$ cat config.mk
export PLATFORM = asap7
export DESIGN_NAME = effect_controller
export DESIGN_NICKNAME = d
export VERILOG_FILES = /design/src/rtl/effect_controller_pkg.sv /design/src/rtl/effect_controller_sample_fifo.sv /design/src/rtl/effect_controller.sv
export SDC_FILE = /design/constraint.sdc
export NUM_CORES = 1
export LEC_CHECK = 0
export CAP_MARGIN = 10
export CORE_MARGIN = 1
export CORE_UTILIZATION = 60
export CORNER = BC
export DETAILED_ROUTE_END_ITERATION = 6
export DONT_BUFFER_PORTS = 1
export GPL_ROUTABILITY_DRIVEN = 0
export PLACE_DENSITY = 0.86
export SYNTH_ARGS = -nofsm -noshare
export SYNTH_HDL_FRONTEND = slang
export SYNTH_SLANG_ARGS = --single-unit
$ cat constraint.sdc
# times in ps, capacitances in fF
create_clock -name clk -period 290 [get_ports clk]
set_clock_uncertainty 20 [all_clocks]
set_input_delay 58 -clock clk [delete_from_list [all_inputs] [get_ports clk]]
set_output_delay 58 -clock clk [all_outputs]
set_load 5 [all_outputs]
$ cat src/rtl/effect_controller_pkg.sv
// Shared constants, FSM states and switch select codes for the effect controller.
package effect_controller_pkg;

  localparam int unsigned DEFAULT_D_WIDTH    = 16;
  localparam int unsigned DEFAULT_FIFO_DEPTH = 8;
  localparam int unsigned DEFAULT_TIMEOUT    = 1023;
  localparam int unsigned SW_W               = 2;

  typedef enum logic [2:0] {
    IDLE    = 3'd0,
    PRESENT = 3'd1,
    DONE    = 3'd2,
    WAIT_FX = 3'd3,
    OUTPUT  = 3'd4
  } state_t;

  typedef enum logic [1:0] {
    SEL_MUTE = 2'd0,
    SEL_SW0  = 2'd1,
    SEL_SW1  = 2'd2
  } sel_t;

  // Upper switch wins; both low mutes the output.
  function automatic sel_t sel_decode(input logic [SW_W-1:0] sw);
    if (sw[1]) return SEL_SW1;
    if (sw[0]) return SEL_SW0;
    return SEL_MUTE;
  endfunction

endpackage

$ cat src/rtl/effect_controller_sample_fifo.sv
// Show-ahead input sample FIFO; full/empty derived from an occupancy count.
module effect_controller_sample_fifo #(
  parameter int unsigned d_width    = 16,
  parameter int unsigned FIFO_DEPTH = 8
) (
  input  logic               clk,
  input  logic               reset,
  input  logic               push,
  input  logic [d_width-1:0] wdata,
  input  logic               pop,
  output logic [d_width-1:0] head_c,
  output logic               full_c,
  output logic               empty_c
);

  localparam int unsigned PTR_W = $clog2(FIFO_DEPTH);
  localparam int unsigned CNT_W = PTR_W + 1;

  logic [d_width-1:0] mem [FIFO_DEPTH];
  logic [PTR_W-1:0]   wr_ptr;
  logic [PTR_W-1:0]   rd_ptr;
  logic [CNT_W-1:0]   count;
  logic               do_push;
  logic               do_pop;

  // Fullness is judged at the start of the cycle, so a push while full drops even with a pop.
  assign full_c  = (count == CNT_W'(FIFO_DEPTH));
  assign empty_c = (count == '0);
  assign head_c  = mem[rd_ptr];
  assign do_push = push && !full_c;
  assign do_pop  = pop && !empty_c;

  always_ff @(posedge clk) begin
    if (do_push) mem[wr_ptr] <= wdata;
  end

  always_ff @(posedge clk or negedge reset) begin
    if (!reset) begin
      wr_ptr <= '0;
      rd_ptr <= '0;
      count  <= '0;
    end else begin
      if (do_push) wr_ptr <= wr_ptr + PTR_W'(1);
      if (do_pop)  rd_ptr <= rd_ptr + PTR_W'(1);
      case ({do_push, do_pop})
        2'b10:   count <= count + CNT_W'(1);
        2'b01:   count <= count - CNT_W'(1);
        default: count <= count;
      endcase
    end
  end

endmodule

$ cat src/rtl/effect_controller.sv
// Sample sequencer: buffers ADC samples, runs one at a time through the effect bank,
// selects the result by board switches and hands it to the DAC.
module effect_controller
  import effect_controller_pkg::*;
#(
  parameter int unsigned d_width    = DEFAULT_D_WIDTH,
  parameter int unsigned FIFO_DEPTH = DEFAULT_FIFO_DEPTH,
  parameter int unsigned TIMEOUT    = DEFAULT_TIMEOUT
) (
  input  logic               clk,
  input  logic               reset,
  input  logic [SW_W-1:0]    i_sw,
  input  logic               i_adc_valid,
  input  logic [d_width-1:0] i_adc_data,
  output logic               o_fx_data_ready,
  output logic [d_width-1:0] o_fx_data,
  output logic               o_fx_read_done,
  input  logic               i_fx_read_enable,
  input  logic               i_fx_data_valid,
  input  logic [d_width-1:0] i_fx_data_sw0,
  input  logic [d_width-1:0] i_fx_data_sw1,
  output logic               o_dac_valid,
  output logic [d_width-1:0] o_dac_data,
  input  logic               i_dac_ready,
  output logic               o_overflow,
  output logic               o_fx_timeout
);

  localparam int unsigned TO_W = $clog2(TIMEOUT + 1);

  state_t             state;
  state_t             state_nxt;
  logic [TO_W-1:0]    to_cnt;
  logic [TO_W-1:0]    to_cnt_nxt;
  logic [TO_W-1:0]    to_cnt_inc;
  logic [SW_W-1:0]    sw_meta;
  logic [SW_W-1:0]    sw_sync;
  logic [d_width-1:0] fx_data_nxt;
  logic [d_width-1:0] dac_data_nxt;
  logic               dac_valid_nxt;
  logic               timeout_nxt;
  logic [d_width-1:0] sel_data_c;
  logic               fifo_pop_c;
  logic [d_width-1:0] fifo_head_c;
  logic               fifo_full_c;
  logic               fifo_empty_c;

  effect_controller_sample_fifo #(
    .d_width    (d_width),
    .FIFO_DEPTH (FIFO_DEPTH)
  ) u_fifo (
    .clk     (clk),
    .reset   (reset),
    .push    (i_adc_valid),
    .wdata   (i_adc_data),
    .pop     (fifo_pop_c),
    .head_c  (fifo_head_c),
    .full_c  (fifo_full_c),
    .empty_c (fifo_empty_c)
  );

  // Result mux driven by the synchronized switches.
  always_comb begin
    sel_data_c = '0;
    case (sel_decode(sw_sync))
      SEL_SW0: sel_data_c = i_fx_data_sw0;
      SEL_SW1: sel_data_c = i_fx_data_sw1;
      default: sel_data_c = '0;
    endcase
  end

  // Next-state and next-output logic.
  always_comb begin
    state_nxt     = state;
    to_cnt_nxt    = to_cnt;
    to_cnt_inc    = to_cnt + TO_W'(1);
    fx_data_nxt   = o_fx_data;
    dac_data_nxt  = o_dac_data;
    dac_valid_nxt = o_dac_valid;
    timeout_nxt   = o_fx_timeout;
    fifo_pop_c    = 1'b0;
    case (state)
      IDLE: begin
        if (!fifo_empty_c) begin
          fifo_pop_c  = 1'b1;
          fx_data_nxt = fifo_head_c;
          state_nxt   = PRESENT;
        end
      end
      PRESENT: begin
        if (i_fx_read_enable) state_nxt = DONE;
      end
      DONE: begin
        to_cnt_nxt = '0;
        state_nxt  = WAIT_FX;
      end
      WAIT_FX: begin
        if (i_fx_data_valid) begin
          dac_data_nxt  = sel_data_c;
          dac_valid_nxt = 1'b1;
          state_nxt     = OUTPUT;
        end else if (to_cnt_inc == TO_W'(TIMEOUT)) begin
          // Effect bank never answered: drop this sample and move on.
          timeout_nxt = 1'b1;
          to_cnt_nxt  = '0;
          state_nxt   = IDLE;
        end else begin
          to_cnt_nxt = to_cnt_inc;
        end
      end
      OUTPUT: begin
        if (o_dac_valid && i_dac_ready) begin
          dac_valid_nxt = 1'b0;
          state_nxt     = IDLE;
        end
      end
      default: state_nxt = IDLE;
    endcase
  end

  // State, synchronizer and registered outputs.
  always_ff @(posedge clk or negedge reset) begin
    if (!reset) begin
      state           <= IDLE;
      to_cnt          <= '0;
      sw_meta         <= '0;
      sw_sync         <= '0;
      o_fx_data_ready <= 1'b0;
      o_fx_data       <= '0;
      o_fx_read_done  <= 1'b0;
      o_dac_valid     <= 1'b0;
      o_dac_data      <= '0;
      o_overflow      <= 1'b0;
      o_fx_timeout    <= 1'b0;
    end else begin
      state           <= state_nxt;
      to_cnt          <= to_cnt_nxt;
      sw_meta         <= i_sw;
      sw_sync         <= sw_meta;
      o_fx_data_ready <= (state_nxt == PRESENT);
      o_fx_data       <= fx_data_nxt;
      o_fx_read_done  <= (state_nxt == DONE);
      o_dac_valid     <= dac_valid_nxt;
      o_dac_data      <= dac_data_nxt;
      o_overflow      <= o_overflow | (i_adc_valid & fifo_full_c);
      o_fx_timeout    <= timeout_nxt;
    end
  end

endmodule

==> flow_summary.ini, run 1 <==
[outcome]
run_status = complete, no violations

[floorplanning]
rows = 54
die_h_um = 16.78
fp.dieW_um = 16.78
die_area_um2 = 281.6
start_util = 0.6100
pin_count = 93
core_um2 = 214.9

[cts]
clk_pin_slew_worst_paths_ps = 12
h-tree-depth = 4
numCtsBuffers = 17
worstSkewPairLatency_ps = 65
clk_path_buf_depth = 2
clockRootBuffer = BUFx4
cts_tree = done
ctsResizeCount = 0
cts.sinks = 192
cts_setup_buffers = 0

[placed_design]
place_area_um2 = 133.2
dp_hpwl_um = 1610
port_buffers = 0

[layout]
fin_nets = 1170
fillers = 1056
drive_gt1_frac = 0.2496
area_delta_synth_final_pct = 10.96
stdcell_area_um2 = 145.5
antenna_cells = 0
fin_util = 0.6769

[pwr]
p_leak_nw = 79.91
p_sw_frac = 0.3686
pwr-share-seq = 0.396
pwr-share-clk = 0.143
ir_drop_v = 0.01231
p_switching_mw = 2.017
p_comb_frac = 0.460
power.density_mw_per_mm2 = 37610
internal_power_mw = 3.455

[critical_path]
cp_max_fo = 20
critPathRequiredTime_ps = 330
crit_slowest_cell = DFFASRHQNx1
end_kind = register
path_cells = NAND3x2 -> OA21x2 -> AND4x2 -> BUFx3 -> NOR2x1 -> AO21x1 -> BUFx2
critPathTopFamily = simple AND/OR/NAND/NOR gates
r2r_slack_ps = 37
critPathLaunchType = register
criticalPathCategory = reg2reg
worst_ep_arrival_time_ps = 293
worst-path-buf-inv = 2
max_stage_delay_ps = 64

[timing]
hold_slack_ps = 3.021
grt_setup_unrepaired = false
clock.fmax_ghz = 3.960
setup-violations-final = 0
slew_violations = 0
fin_crit_sh = 0.8708
hold_violations = 0
tightest_slew_ps = 243.0
fin_crit_ps = 252.5
slew_headroom = 0.2405
finalSetupTns_ps = 0

[yosys]
synthDistinctLibCells = 36
synthTopCellsByCount = 138 x AO21x1, 129 x INVx1, 128 x DFFHQNx1
synthArstFlopShare = 0.3333
synth.largest_area_cell = DFFHQNx1
synthXorXnorAreaFrac = 0.01223
yosysMostFrequentCell = AO21x1
yosys_warnings = 1
synth_comb_area_leader = compound AO/OA/AOI/OAI gates
ys.flop_type = DFFHQNx1
synthCells = 981
ys_seq_elements = 192
synth_top_area_frac = 0.2847
synth-compound-area-share = 0.2216
netlist_area_um2 = 131.1
synth-adder-area-share = 0.001557
yosys.area_share.simple = 0.2084
netlist_top_cells_area = DFFHQNx1 28%, DFFASRHQNx1 19%, AO21x1 9.2%, OA211x2 5.9%, NOR2x1 5.5%
syn_avg_cell_area_um2 = 0.1337
ys_seq_area_frac = 0.4697

[detailed_routing]
wl_m4_um = 299
drt_iter0_markers = 244
dr.pass1.iters = 4
viasPerCell = 7.379
ant_nets = 0
highest_layer = M5
drcViolationCount = 0
wl_m3_um = 1248
routed_wl_um = 2512
wl_m2_um = 927
wl_per_cell_um = 2.036
vias = 9106

[worst_hold_path]
hold_path.class = in2reg

[global_routing]
grt.total_usage = 0.1079
grt_pass1_vias = 7961
grt_pass1_wl_um = 3961
overflow = 0
grt_max_degree = 65

[job]
maxCapViolCount = 0
==> cell type report <==
| class | instances | area, um^2 | share of cell area |
|---|---|---|---|
| well taps | 108 | 3.149 | 0.02165 |
| repair buffers | 117 | 9.113 | 0.06263 |
| inverters | 130 | 5.701 | 0.03918 |
| tie cells | 64 | 2.799 | 0.01924 |
| flip-flops and latches | 192 | 61.59 | 0.4233 |
| multi-input cells | 591 | 58.19 | 0.3999 |
| clock inverters | 5 | 0.3499 | 0.002405 |
| clock buffers | 27 | 4.607 | 0.03167 |
==> state kept, by name, indices dropped and copies added, names as in the netlist, 2 cells and up <==
name           flops
sw_meta            2
sw_sync            2
u_fifo.rd_ptr      3
state              3
u_fifo.count       4
o_dac_data        16
to_cnt            10
o_fx_data         16
u_fifo.wr_ptr      3
u_fifo.mem       128
==> power by group through the flow <==
stage	registers [mW]	logic (mW)	clock network [mW]
4_1_cts	2.17	2.50	0.788
3_5_place_dp	2.20	2.39	0
2_1_floorplan	2.15	2.26	0
3_3_place_gp	2.19	2.36	0
6_report	2.17	2.52	0.784
5_1_grt	2.20	2.62	0.817
==> per-layer routing <==
layer,global-route usage,vias to the layer above
M3,0.2190,614
M5,0.02132,0
M6,0,0
M1,-,3490
M4,0.02823,41
M2,0.2588,4961
M7,0,-
==> per-stage QoR <==
step,setup WS (ps),power (mW),std cells
4_1_cts,40.00,5.454,1221
3_3_place_gp,45.93,4.554,1101
2_1_floorplan,51.50,4.419,1044
5_1_grt,31.58,5.634,1234
3_5_place_dp,42.15,4.587,1101
6_report,37.47,5.472,1234
==> layout by cell type (no fill, tap or decap), drive strengths merged, types with 6 or more instances in the layout <==
| master | instances |
|---|---|
| DFFASRHQN | 64 |
| XNOR2 | 8 |
| OA21 | 19 |
| AO21 | 140 |
| NAND2 | 74 |
| OA211 | 66 |
| NOR2 | 83 |
| AND2 | 21 |
| BUF | 144 |
| OR2 | 6 |
| OR3 | 43 |
| INV | 135 |
| TIEHI | 64 |
| OR4 | 6 |
| AOI21 | 33 |
| DFFHQN | 128 |
| AO221 | 16 |
| AND4 | 21 |
| AND3 | 39 |
==> worst register-to-register path, stage delays in order (launching register included) <==
cell and delay, ps:
DFFASRHQNx1 64, NAND3x2 24, OA21x2 31, AND4x2 31, BUFx3 26, NOR2x1 25, AO21x1 17, BUFx2 13
==> worst paths after layout <==
check                           startpoint               end  depth (start not counted)
max                        u_fifo.count[1]  u_fifo.mem[4][8]                          7
min                            i_adc_valid  u_fifo.wr_ptr[0]                          2
max reg2reg                u_fifo.count[1]  u_fifo.mem[4][8]                          7
min reg2reg                     sw_meta[0]        sw_sync[0]                          1
max in group asynchronous            reset  u_fifo.rd_ptr[2]                          1
min in group asynchronous            reset     o_dac_data[1]                          1
==> cells by family (layout without fill, tap and decap cells) <==
family / after synthesis / in the layout
AND/OR/NAND/NOR: 299 / 299
AO/OA/AOI/OAI: 281 / 281
buffers and inverters: 197 / 279
flip-flops: 192 / 192
XOR/XNOR: 10 / 10
adder cells (fa/ha/maj): 1 / 1
other: 1 / 64
==> timing repair <==
| action | 4_1_cts | 5_1_grt |
|---|---|---|
| endpoints found under the setup margin | 0 | 0 |
| hold endpoints to repair | 217 | 9 |
| hold buffers | 88 | 13 |
Note: power is estimated with default switching activity, not from simulation.
==> inputs of run 2 (changes only) <==
==> constraint.sdc (replaced) <==
# times in ps, capacitances in fF
create_clock -name clk -period 280 [get_ports clk]
set_clock_uncertainty 20 [all_clocks]
set_input_delay 56 -clock clk [delete_from_list [all_inputs] [get_ports clk]]
set_output_delay 56 -clock clk [all_outputs]
set_load 5 [all_outputs]
==> flow_summary.ini, run 2 (synthesized netlist as in run 1, its figures left out) <==
[job]
maxCapViolCount = 0

[critical_path]
critPathRequiredTime_ps = 307
reg2reg_from = u_fifo.rd_ptr[0]
end_kind = register
critPathLaunchType = register
criticalPathCategory = reg2reg
cp-startpoint = u_fifo.rd_ptr[0]
worst_ep_arrival_time_ps = 321
cp_max_fo = 121

[detailed_routing]
drcViolationCount = 0
viasPerCell = 7.483
routed_wl_um = 2533
wl_per_cell_um = 2.054
ant_nets = 0
drt_iter0_markers = 209
vias = 9227
dr.pass1.iters = 4

[outcome]
run_status = finished with violations
failed_checks = setup timing

[floorplanning]
fp.dieW_um = 16.78
die_area_um2 = 281.6
start_util = 0.6100
die_h_um = 16.78
rows = 54
pin_count = 93
core_um2 = 214.9

[cts]
numCtsBuffers = 17
clk_pin_slew_worst_paths_ps = 13
worstSkewPairLatency_ps = 65
cts_setup_buffers = 0
clk_path_buf_depth = 2
cts_tree = done
h-tree-depth = 4
cts.sinks = 192
ctsResizeCount = 0
clockRootBuffer = BUFx4

[pwr]
p_leak_nw = 81.25
power.density_mw_per_mm2 = 39620
ir_drop_v = 0.01617
power.total_mw = 5.796

[timing]
fin_crit_sh = 1.047
hold_violations = 0
fin_crit_ps = 293.3
setup-violations-final = 9
tightest_slew_ps = 245.1
grt_setup_unrepaired = false
worst_slack_ps = -13.28
finalSetupTns_ps = -93.91
slew_violations = 0
clock.fmax_ghz = 3.410
slew_headroom = 0.2340

[global_routing]
grt.m3_usage = 0.2217
grt_use_m2 = 0.2657
overflow = 0
grt-busiest-layer = M2
grt_pass1_vias = 7964
grt_pass1_wl_um = 4043
use_m4 = 0.02837
grt.total_usage = 0.1096
grt_max_degree = 122

[placed_design]
place_area_um2 = 133.4
port_buffers = 0
dp_slack_ps = 34.13
dp_hpwl_um = 1605
placed_cells = 1102

[layout]
largest_reg_flops = 128
regMostFlops = u_fifo.mem
area_delta_synth_final_pct = 11.58
drive_gt1_frac = 0.2489
reg_top3 = u_fifo.mem: 128 flops, o_dac_data: 16 flops, o_fx_data: 16 flops
fin_nets = 1169
final_common_cell = AO21x1
most-common-layout-cells = 138 x AO21x1, 129 x INVx1, 128 x DFFHQNx1
stdcell_count = 1233
stdcell_area_um2 = 146.3
antenna_cells = 0
fillers = 989

[worst_hold_path]
hold_path.class = in2async
==> run 2: cell types whose count changed in the layout (fill, tap and decap cells not counted), sizes merged <==
cell,change
BUF,-3
INV,+2
==> run 2: critical path, stage by stage, from the launching register on <==
cell and delay, ps:
DFFASRHQNx1 51, BUFx24 30, NAND2x1 38, OA211x2 25, OR3x1 16, AOI21x1 10
AOI21x1 12
==> run 2: repair_timing <==
| item | 4_1_cts | 5_1_grt |
|---|---|---|
| endpoints found under the setup margin | 0 | 0 |
| hold endpoints to repair | 219 | 5 |
| hold buffers | 97 | 2 |
==> run 2: routing by layer <==
layer	vias up	wire length, um
M7	-	0
M6	0	0
M5	0	36
M4	39	327
M3	686	1246
M2	5014	922
M1	3488	-
==> run 2: power breakdown <==
part	switching [mW]	leakage (nW)	internal [mW]	total (mW)
clock network	0.382	5.23	0.519	0.902
logic	1.38	48.5	1.26	2.65
registers	0.353	27.5	1.89	2.25
==> run 2: worst paths after layout <==
kind,cells after the start,slack [ps],endpoint
setup / recovery,6,-13,o_fx_data[2]
hold / removal,1,5,o_dac_data[1]
setup reg to reg,6,-13,o_fx_data[2]
hold reg to reg,1,10,sw_sync[0]
max in group asynchronous,1,178,u_fifo.wr_ptr[2]
min in group clk,3,5,u_fifo.mem[6][6]
==> run 2: per-stage QoR <==
stage	hold WS (ps)	util
2_1_floorplan	10.83	-
3_3_place_gp	11.11	0.6208
3_5_place_dp	13.00	0.6208
4_1_cts	0.2549	0.6800
5_1_grt	3.199	0.6806
6_report	5.147	0.6806
==> run 2: layout make-up <==
type	count	area (um^2)	area share
clock inverter	7	0.5540	0.003787
clock buffer	25	5.088	0.03478
multi-input combinational	591	58.19	0.3977
inverter	130	5.701	0.03897
timing repair buffer	116	9.229	0.06309
tie	64	2.799	0.01913
tap	108	3.149	0.02153
sequential	192	61.59	0.4210
==> inputs of run 3 (changes only) <==
--- a/config.mk
+++ b/config.mk
@@ -6,13 +6,15 @@
 export NUM_CORES = 1
 export LEC_CHECK = 0
 export CAP_MARGIN = 10
+export CELL_PAD_IN_SITES_DETAIL_PLACEMENT = 1
+export CELL_PAD_IN_SITES_GLOBAL_PLACEMENT = 2
 export CORE_MARGIN = 1
-export CORE_UTILIZATION = 60
+export CORE_UTILIZATION = 42
 export CORNER = BC
 export DETAILED_ROUTE_END_ITERATION = 6
 export DONT_BUFFER_PORTS = 1
 export GPL_ROUTABILITY_DRIVEN = 0
-export PLACE_DENSITY = 0.86
+export PLACE_DENSITY = 0.89
 export SYNTH_ARGS = -nofsm -noshare
 export SYNTH_HDL_FRONTEND = slang
 export SYNTH_SLANG_ARGS = --single-unit
==> flow_summary.ini, run 3 (synthesized netlist as in run 1, its figures left out) <==
[floorplanning]
start_util = 0.4244
die_h_um = 19.67
core_um2 = 309.0
fp.dieW_um = 19.67
die_area_um2 = 386.8
pin_count = 93
rows = 65

[placed_design]
dp_slack_ps = 33.81
dp_hpwl_um = 1885
place_area_um2 = 134.6
port_buffers = 0

[outcome]
run_status = complete, no violations

[pwr]
ir_drop_v = 0.01101
pwr-share-clk = 0.148
p_leak_nw = 81.59
internal_power_mw = 3.558
power.density_mw_per_mm2 = 38960
pwr-share-seq = 0.391
power.total_mw = 5.767
p_switching_mw = 2.209
p_comb_frac = 0.461
p_sw_frac = 0.3830

[layout]
final_common_cell = AO21x1
stdcell_area_um2 = 148.0
reg_top3 = u_fifo.mem: 128 flops, o_dac_data: 16 flops, o_fx_data: 16 flops
drive_gt1_frac = 0.2509
fin_util = 0.4791
most-common-layout-cells = 138 x AO21x1, 129 x INVx1, 128 x DFFHQNx1
area_delta_synth_final_pct = 12.90
fillers = 1982
antenna_cells = 0
fin_nets = 1172
largest_reg_flops = 128
regMostFlops = u_fifo.mem

[critical_path]
end_kind = register
reg2reg_to = u_fifo.mem[4][4]
reg2reg_from = u_fifo.count[1]
cp-startpoint = u_fifo.count[1]
critPathRequiredTime_ps = 322
ff2ff_path_depth = 7
critPathLaunchType = register
critPathCapture = u_fifo.mem[4][4]
r2r_slack_ps = 26
criticalPathCategory = reg2reg
cp_max_fo = 12
worst_ep_arrival_time_ps = 297

[global_routing]
overflow = 0
grt_pass1_vias = 8595
grt_max_degree = 76
grt_pass1_wl_um = 4642
grt.total_usage = 0.09498

[cts]
cts_setup_buffers = 0
ctsResizeCount = 0
clockRootBuffer = BUFx4
h-tree-depth = 4
cts.sinks = 192
cts_tree = done
worstSkewPairLatency_ps = 66
clk_pin_slew_worst_paths_ps = 16
numCtsBuffers = 17
clk_path_buf_depth = 2

[worst_hold_path]
hold_path.class = in2reg
hold_depth = 3

[timing]
slew_violations = 0
setup-violations-final = 0
slew_headroom = 0.3241
tightest_slew_ps = 216.3
finalSetupTns_ps = 0
clock.fmax_ghz = 3.934
grt_setup_unrepaired = false
worst_slack_ps = 25.78
fin_crit_sh = 0.9079
fin_crit_ps = 254.2
hold_violations = 0

[detailed_routing]
wl_m4_um = 278
dr.pass1.iters = 4
wl_m2_um = 1212
wl_m3_um = 1459
wl_per_cell_um = 2.374
drt_iter0_markers = 316
vias = 9259
viasPerCell = 7.360
routed_wl_um = 2986
ant_nets = 0
drcViolationCount = 0

[job]
maxCapViolCount = 0
[run 3: changes by cell type in the layout (fill, tap and decap cells not counted), moves of 2 or more]
cell	previous run	this run
BUFx3	13	11
CKINVDCx5p33	0	2
BUFx6f	3	8
INVx3	4	2
INVx6	0	3
BUFx24	3	1
BUFx2	101	99
CKINVDCx6p67	0	2
[run 3: how the worst min path moves through the flow]
stage,to,start,slack (ps)
global route,u_fifo.mem[6][15],i_adc_data[15],1
floorplan,sw_sync[0],sw_meta[0],11
CTS,u_fifo.mem[4][15],i_adc_data[15],4
detailed placement,sw_sync[1],sw_meta[1],12
finish,u_fifo.mem[6][15],i_adc_data[15],5
global placement,sw_sync[0],sw_meta[0],11
[run 3: power groups by stage]
stage	Sequential (mW)	Clock (mW)	Combinational [mW]
after floorplan	2.23	0	2.35
after global placement	2.28	0	2.51
after detailed placement	2.29	0	2.53
after CTS	2.26	0.858	2.66
after global routing	2.28	0.891	2.78
final	2.25	0.853	2.66
[run 3: area by class of cell]
class                   count  area (um^2)  area share
inverters                 130        5.701     0.03851
clock inverters            13        2.464     0.01665
multi-input cells         591        58.19      0.3931
well taps                 130        3.791     0.02561
tie cells                  64        2.799     0.01891
clock buffers              19        3.718     0.02512
flip-flops and latches    192        61.59      0.4160
repair buffers            119        9.783     0.06609
[run 3: what timing repair did]
action	CTS	global route
setup endpoints to repair	0	0
hold buffers	99	0
hold endpoints to repair	220	0
[run 3: routing by layer]
layer,share of wire,track usage
M6,0,0
M2,0.41,0.2263
M4,0.093,0.02882
M5,0.012,0.01415
M3,0.49,0.1924
M7,0,0
[run 3: worst max-delay path, cell delays in order, from the launching register on]
cell         delay (ps)
DFFASRHQNx1          64
NAND3x2              23
OA21x2               30
AND4x2               41
BUFx3                28
NOR2x1               10
AO21x1               17
BUFx2                13
[run 3: through the flow]
step	hold slack, ps	cells
floorplan	10.83	1044
global placement	11.01	1127
detailed placement	11.98	1127
CTS	3.910	1258
global route	1.346	1258
finish	4.537	1258
